File: src/rtl/flip_pkg.sv
// Shared types and defaults for the flip decision and flipping blocks.
// Holds the FSM state enum and the count-width helper.
package flip_pkg;

    localparam int unsigned DefN        = 16;
    localparam int unsigned DefM        = 16;
    localparam int unsigned DefPatchCap = 2;

    typedef enum logic [1:0] {
        StIdle = 2'd0,
        StScan = 2'd1,
        StDone = 2'd2
    } state_e;

    function automatic int unsigned cnt_w(input int unsigned n);
        return $clog2(n + 1);
    endfunction

endpackage

File: src/rtl/flip_decision_unit_if.sv
// Block-in / decision-out bus of flip_decision_unit.
// resid and uncorrectable exist only with FLIP_DECISION_PATCH_COUNT_EN.
interface flip_decision_unit_if #(
    parameter int unsigned N = flip_pkg::DefN,
    parameter int unsigned M = flip_pkg::DefM
);
    localparam int unsigned CntW = flip_pkg::cnt_w(N);

    logic           in_valid;
    logic           in_ready;
    logic [N-1:0]   a       [M];
    logic [N-1:0]   sa_mask [M];
    logic [N-1:0]   sa_val  [M];
    logic           out_valid;
    logic           out_ready;
    logic [N-1:0]   a_q     [M];
    logic           f       [M];
`ifdef FLIP_DECISION_PATCH_COUNT_EN
    logic [CntW-1:0] resid  [M];
    logic            uncorrectable;
`endif

    modport master (
        output in_valid, a, sa_mask, sa_val, out_ready,
        input  in_ready, out_valid, a_q, f
`ifdef FLIP_DECISION_PATCH_COUNT_EN
        , input resid, uncorrectable
`endif
    );

    modport slave (
        input  in_valid, a, sa_mask, sa_val, out_ready,
        output in_ready, out_valid, a_q, f
`ifdef FLIP_DECISION_PATCH_COUNT_EN
        , output resid, uncorrectable
`endif
    );

endinterface

File: src/rtl/flip_popcount.sv
// Combinational population count of an N-bit vector.
module flip_popcount
    import flip_pkg::*;
#(
    parameter int unsigned N = DefN
) (
    input  logic [N-1:0]          i_vec,
    output logic [cnt_w(N)-1:0]   o_cnt
);
    localparam int unsigned CntW = cnt_w(N);

    always_comb begin
        o_cnt = '0;
        for (int i = 0; i < N; i++) begin
            o_cnt = o_cnt + CntW'(i_vec[i]);
        end
    end

endmodule

File: src/rtl/flip_decision_unit.sv
// Decides per-word inversion flags against a stuck-at fault map, one word per cycle.
// Optional residual-mismatch reporting is enabled by FLIP_DECISION_PATCH_COUNT_EN.
module flip_decision_unit
    import flip_pkg::*;
#(
    parameter int unsigned N = DefN,
    parameter int unsigned M = DefM
`ifdef FLIP_DECISION_PATCH_COUNT_EN
    , parameter int unsigned PATCH_CAP = DefPatchCap
`endif
) (
    input  logic                 clk,
    input  logic                 rst_n,
    flip_decision_unit_if.slave  bus
);
    localparam int unsigned CntW = cnt_w(N);
    localparam int unsigned IdxW = (M > 1) ? $clog2(M) : 1;

    state_e          r_state;
    state_e          w_state_next;
    logic [IdxW-1:0] r_idx;
    logic [N-1:0]    r_a    [M];
    logic [N-1:0]    r_mask [M];
    logic [N-1:0]    r_val  [M];
    logic            r_f    [M];

    logic            w_accept;
    logic            w_last;
    logic [N-1:0]    w_diff;
    logic [CntW-1:0] w_mis;
    logic [CntW-1:0] w_tot;
    logic            w_flip;

`ifdef FLIP_DECISION_PATCH_COUNT_EN
    logic [CntW-1:0] r_resid [M];
    logic            r_unc;
    logic [CntW-1:0] w_res;
`endif

    // ---------------------------------------------------------------- control
    always_ff @(posedge clk or negedge rst_n) begin
        if (!rst_n) begin
            r_state <= StIdle;
        end else begin
            r_state <= w_state_next;
        end
    end

    assign w_accept = (r_state == StIdle) && bus.in_valid;
    assign w_last   = (r_idx == IdxW'(M - 1));

    always_comb begin
        w_state_next  = r_state;
        bus.in_ready  = 1'b0;
        bus.out_valid = 1'b0;
        unique case (r_state)
            StIdle: begin
                bus.in_ready = 1'b1;
                if (bus.in_valid) begin
                    w_state_next = StScan;
                end
            end
            StScan: begin
                if (w_last) begin
                    w_state_next = StDone;
                end
            end
            StDone: begin
                bus.out_valid = 1'b1;
                if (bus.out_ready) begin
                    w_state_next = StIdle;
                end
            end
            default: begin
                w_state_next = StIdle;
            end
        endcase
    end

    // --------------------------------------------------------------- decision
    assign w_diff = r_mask[r_idx] & (r_a[r_idx] ^ r_val[r_idx]);

    flip_popcount #(
        .N (N)
    ) u_pop_mis (
        .i_vec (w_diff),
        .o_cnt (w_mis)
    );

    flip_popcount #(
        .N (N)
    ) u_pop_tot (
        .i_vec (r_mask[r_idx]),
        .o_cnt (w_tot)
    );

    // 2*mis compared one bit wider so mis == N cannot overflow; a tie keeps f = 0
    assign w_flip = {w_mis, 1'b0} > {1'b0, w_tot};

`ifdef FLIP_DECISION_PATCH_COUNT_EN
    assign w_res = w_flip ? (w_tot - w_mis) : w_mis;
`endif

    // --------------------------------------------------------------- datapath
    always_ff @(posedge clk or negedge rst_n) begin
        if (!rst_n) begin
            r_idx <= '0;
            for (int i = 0; i < M; i++) begin
                r_a[i]    <= '0;
                r_mask[i] <= '0;
                r_val[i]  <= '0;
                r_f[i]    <= 1'b0;
`ifdef FLIP_DECISION_PATCH_COUNT_EN
                r_resid[i] <= '0;
`endif
            end
`ifdef FLIP_DECISION_PATCH_COUNT_EN
            r_unc <= 1'b0;
`endif
        end else if (w_accept) begin
            r_idx <= '0;
            for (int i = 0; i < M; i++) begin
                r_a[i]    <= bus.a[i];
                r_mask[i] <= bus.sa_mask[i];
                r_val[i]  <= bus.sa_val[i];
                r_f[i]    <= 1'b0;
`ifdef FLIP_DECISION_PATCH_COUNT_EN
                r_resid[i] <= '0;
`endif
            end
`ifdef FLIP_DECISION_PATCH_COUNT_EN
            r_unc <= 1'b0;
`endif
        end else if (r_state == StScan) begin
            r_f[r_idx] <= w_flip;
`ifdef FLIP_DECISION_PATCH_COUNT_EN
            r_resid[r_idx] <= w_res;
            r_unc          <= r_unc | (32'(w_res) > PATCH_CAP);
`endif
            // idx parks at M-1 until the next accept
            if (!w_last) begin
                r_idx <= r_idx + 1'b1;
            end
        end
    end

    // ---------------------------------------------------------------- outputs
    always_comb begin
        for (int i = 0; i < M; i++) begin
            bus.a_q[i] = r_a[i];
            bus.f[i]   = r_f[i];
`ifdef FLIP_DECISION_PATCH_COUNT_EN
            bus.resid[i] = r_resid[i];
`endif
        end
    end

`ifdef FLIP_DECISION_PATCH_COUNT_EN
    assign bus.uncorrectable = r_unc;
`endif

endmodule

File: src/flat_wrapper.sv
// flat-port wrapper written by rule: the top's interface ports become plain ports
module flip_decision_unit_flat import flip_pkg::*;
#(
    parameter int unsigned N = DefN,
    parameter int unsigned M = DefM

)
  (clk, rst_n, bus_in_valid, bus_a, bus_sa_mask, bus_sa_val, bus_out_ready, bus_in_ready, bus_out_valid, bus_a_q, bus_f);
  flip_decision_unit_if #(.N(N), .M(M)) bus_i ();
  input  logic clk;
  input  logic rst_n;
  input wire logic [$bits(bus_i.in_valid)-1:0] bus_in_valid;
  input wire logic [$bits(bus_i.a)-1:0] bus_a;
  input wire logic [$bits(bus_i.sa_mask)-1:0] bus_sa_mask;
  input wire logic [$bits(bus_i.sa_val)-1:0] bus_sa_val;
  input wire logic [$bits(bus_i.out_ready)-1:0] bus_out_ready;
  output wire logic [$bits(bus_i.in_ready)-1:0] bus_in_ready;
  output wire logic [$bits(bus_i.out_valid)-1:0] bus_out_valid;
  output wire logic [$bits(bus_i.a_q)-1:0] bus_a_q;
  output wire logic [$bits(bus_i.f)-1:0] bus_f;
  assign bus_i.in_valid = bus_in_valid;
  assign bus_i.a = {>>{bus_a}};
  assign bus_i.sa_mask = {>>{bus_sa_mask}};
  assign bus_i.sa_val = {>>{bus_sa_val}};
  assign bus_i.out_ready = bus_out_ready;
  assign bus_in_ready = bus_i.in_ready;
  assign bus_out_valid = bus_i.out_valid;
  assign bus_a_q = {>>{bus_i.a_q}};
  assign bus_f = {>>{bus_i.f}};
  flip_decision_unit #(.N(N), .M(M)) u_core (.clk(clk), .rst_n(rst_n), .bus(bus_i));
endmodule
File: config.mk
export PLATFORM = ihp-sg13g2
export DESIGN_NAME = flip_decision_unit_flat
export DESIGN_NICKNAME = d
export VERILOG_FILES = /design/src/rtl/flip_pkg.sv /design/src/rtl/flip_decision_unit_if.sv /design/src/rtl/flip_popcount.sv /design/src/rtl/flip_decision_unit.sv /design/src/flat_wrapper.sv
export SDC_FILE = /design/constraint.sdc
export NUM_CORES = 2
export LEC_CHECK = 0
export ABC_AREA = 1
export ABC_CLOCK_PERIOD_IN_PS = 8600
export BUFFER_PORTS_ARGS = -buffer_cell sg13g2_buf_4
export CAP_MARGIN = 25
export CORE_ASPECT_RATIO = 0.75
export CORE_MARGIN = 22
export CORE_UTILIZATION = 45
export CTS_CLUSTER_SIZE = 5
export DETAILED_ROUTE_END_ITERATION = 6
export MAX_ROUTING_LAYER = Metal4
export PLACE_DENSITY = 0.78
export SETUP_SLACK_MARGIN = 0.5
export SLEW_MARGIN = 20
export SYNTH_ARGS = -nofsm -noshare
export SYNTH_HDL_FRONTEND = slang
export SYNTH_SLANG_ARGS = --single-unit
File: constraint.sdc
create_clock -name clk -period 8.6 [get_ports clk]
set_input_delay 1.72 -clock clk [delete_from_list [all_inputs] [get_ports clk]]
set_output_delay 1.72 -clock clk [all_outputs]
set_load 0.005 [all_outputs]
==> results.py <==
metrics = {
    "sta": {
        "fin_worst_skew_ps": 27.01,
        "fin_crit_sh_pct": 63.29,
        "slew_headroom_pct": 80.50,
        "worstMarginPinSlew_ps": 488.9,
        "fmax_ghz": 0.1837,
        "timing.setup.tns_ps": 0,
        "drv_fanout": 1,
        "finalHoldViolations": 0,
        "setup_viol": 0,
        "rsz0062_at_grt": "false",
        "layout_min_cycle_time_ps": 5443,
        "maxSlewViolCount": 0,
    },
    "worst_setup_path": {
        "crit_top_cell": "buf_1",
        "crit_type": "flop to flop",
        "cp_data_required_time_ps": 8880,
        "worstPathArrival_ps": 5730,
        "cp-startpoint": "u_core.r_idx[0]$_DFFE_PN0P_",
        "crit_buf_inv": 13,
        "critPathMaxFanout": 8,
        "crit_path_end_kind": "flop",
        "max_stage_delay_ps": 250,
        "crit_family": "buffers and inverters",
        "worst_setup_path_start_kind": "flop",
        "slowest_stage": "dfrbpq_1",
        "r2r_start": "u_core.r_idx[0]$_DFFE_PN0P_",
        "rrSetupSlack_ps": 3160,
    },
    "floorplanning": {
        "rows": 89,
        "die-area_sq_um": 191500,
        "io_pins": 1046,
        "die_h_microns": 384.5,
        "initial_core_util_pct": 45.60,
        "core-area_sq_um": 152600,
        "die-width_microns": 498.1,
        "nWellTaps": 0,
    },
    "global_routing": {
        "grt_use_total_pct": 20.21,
        "metal3_usage_pct": 27.04,
        "metal4_usage_pct": 0.4320,
        "antenna_found_initial": 0,
        "grt_pass1_wl_mm": 310.1,
        "grt_pass1_vias": 34250,
        "grt_max_degree": 17,
        "top_usage_layer": "Metal2",
        "grt.overflow.total": 0,
        "metal2_usage_pct": 31.40,
    },
    "status": {
        "failed_checks": "fanout limit",
        "status": "complete, but fails checks",
    },
    "detailed_routing": {
        "drt_iter0_drc": 2314,
        "wl_mm": 223.3,
        "drc": 0,
        "wl_per_cell_microns": 45.68,
        "drtAntennaViolNets": 0,
        "routed_via_density": 6.582,
        "drt_first_pass_iters": 5,
        "vias": 32180,
    },
    "synthesis": {
        "avgSynthCellArea_sq_um": 20.30,
        "synth_top_flop_cell": "dfrbpq_1",
        "synth_nets": 4200,
        "synth-seq-cells": 790,
        "netlist_area_sq_um": 69580,
        "synth.distinct_cells": 35,
        "netlist_top_cells_area": "dfrbpq_1 56%, mux2_1 18%, a22oi_1 4.5%",
        "yosys_warnings": 1,
        "synth_top_area_share_pct": 55.63,
        "yosysSeqAreaShare_pct": 55.63,
        "synth_top_area_cell": "dfrbpq_1",
        "synth_cells": 3428,
    },
    "clock_network": {
        "cts.sinks": 790,
        "cts_made_buffers": 207,
        "cts_tree": "done",
        "hold_buffers": 0,
        "clkTransAtPathRegs_ps": 20,
        "cts_root_buffer": "buf_16",
        "htree_levels": 5,
        "clock_latency_ps": 430,
        "post-cts-setup-buffers": 0,
        "clockBufferDepth": 4,
        "ctsResizeCount": 0,
    },
    "placement": {
        "dp_hpwl_mm": 183.8,
        "place_congestion": 0.8379,
        "io_buffers": 1045,
    },
    "job": {
        "maxCapViolCount": 0,
    },
    "layout": {
        "num_antenna_cells": 0,
        "syn2layout_area_growth_pct": 34.62,
        "drive_gt1_share_pct": 27.78,
        "layout.nets": 5661,
    },
    "hold_path": {
        "worstHoldPathType": "flop to flop",
        "holdCritStartpoint": "u_core.r_mask[240]$_DFFE_PN0P_",
    },
}
[cells in the final DEF, fill, tap and decap left out]
cell type  instances
a22oi_1          286
nor3_1            14
xor2_1             2
nor4_2             5
and2_1             5
nand3b_1           2
nor2b_2            3
nor4_1             6
inv_1            159
a221oi_1           1
inv_2              7
nand2_2           55
o21ai_1           65
inv_8              1
inv_4              2
or2_1              5
inv_16             1
buf_4           1045
buf_1            440
a21oi_2            6
nand2b_1           6
nand2_1          367
xnor2_1           12
a21o_1             8
dfrbpq_1         790
nor2_2            23
buf_16           209
nor2b_1           15
mux2_1           681
a21oi_1          215
nand3_1          146
nand2b_2           1
nor2_1           306
[synth_stat cells (all sizes together), types with 5 or more instances]
cell    instances
and2            5
nand3         146
inv           170
nor4           11
a21o            8
nor2b          18
mux2          681
dfrbpq        790
buf           233
nand2         422
nand2b          7
a22oi         286
o21ai          65
a21oi         221
xnor2          12
nor2          329
or2             5
nor3           14
[path summary, 6_finish.rpt]
check / endpoint / depth (start not counted)
min: u_core.r_mask[240]$_DFFE_PN0P_ / 2
max in group asynchronous: u_core.bus.a_q[17]$_DFFE_PN0P_ / 10
min reg2reg: u_core.r_mask[240]$_DFFE_PN0P_ / 2
min in group asynchronous: u_core.bus.a_q[155]$_DFFE_PN0P_ / 2
max reg2reg: u_core.bus.f[14]$_DFFE_PN0P_ / 39
max: u_core.bus.f[14]$_DFFE_PN0P_ / 39
[sequential cells by signal, indices dropped and copies added, names as in the netlist]
register,cells
u_core.r_val,256
u_core.r_mask,256
u_core.bus.f,16
u_core.bus.a_q,256
u_core.r_state,2
u_core.r_idx,4
[per-layer routing]
layer	routed length (microns)	vias to the layer above	part of all wire (%)
Metal1	-	15490	-
Metal2	101400	15670	45
Metal3	114500	1015	51
Metal4	7389	0	3.3
Metal5	0	-	0
[logic make-up after synthesis]
| group | after synthesis | share of synthesized area, % |
|---|---|---|
| buf+inv | 403 | 6.820 |
| compound gates | 581 | 8.403 |
| xor+xnor | 14 | 0.2921 |
| flops | 790 | 55.63 |
| mux | 681 | 17.76 |
| simple gates | 959 | 11.09 |
[area by class of cell]
cell class | instances | area, sq um
Multi-Input combinational cell | 2235 | 26130
Timing Repair Buffer | 1485 | 18360
Fill cell | 6996 | 58930
Clock buffer | 209 | 9480
Sequential cell | 790 | 38700
Inverter | 170 | 990.7
[worst register-to-register path: cells and delay by family, from the launching register on]
family / cells / stage delay (ps)
buf+inv: 13 / 2440
simple gates: 23 / 2180
compound gates: 3 / 430
flops: 1 / 250
[metrics by stage]
step	hold slack (ps)	util [%]	area [sq um]	worst slack (ps)	cells
finish	296.1	61.38	93670	3157	4889
global route	302.6	61.38	93670	2612	4889
CTS	293.6	61.38	93670	3245	4889
detailed placement	285.7	55.17	84190	3292	4680
global placement	281.4	55.17	84190	3582	4680
floorplan	269.1	-	69580	5628	3428
Power is not shown: default switching activity piles up to over one toggle a cycle in this logic, so the estimate is an artifact.
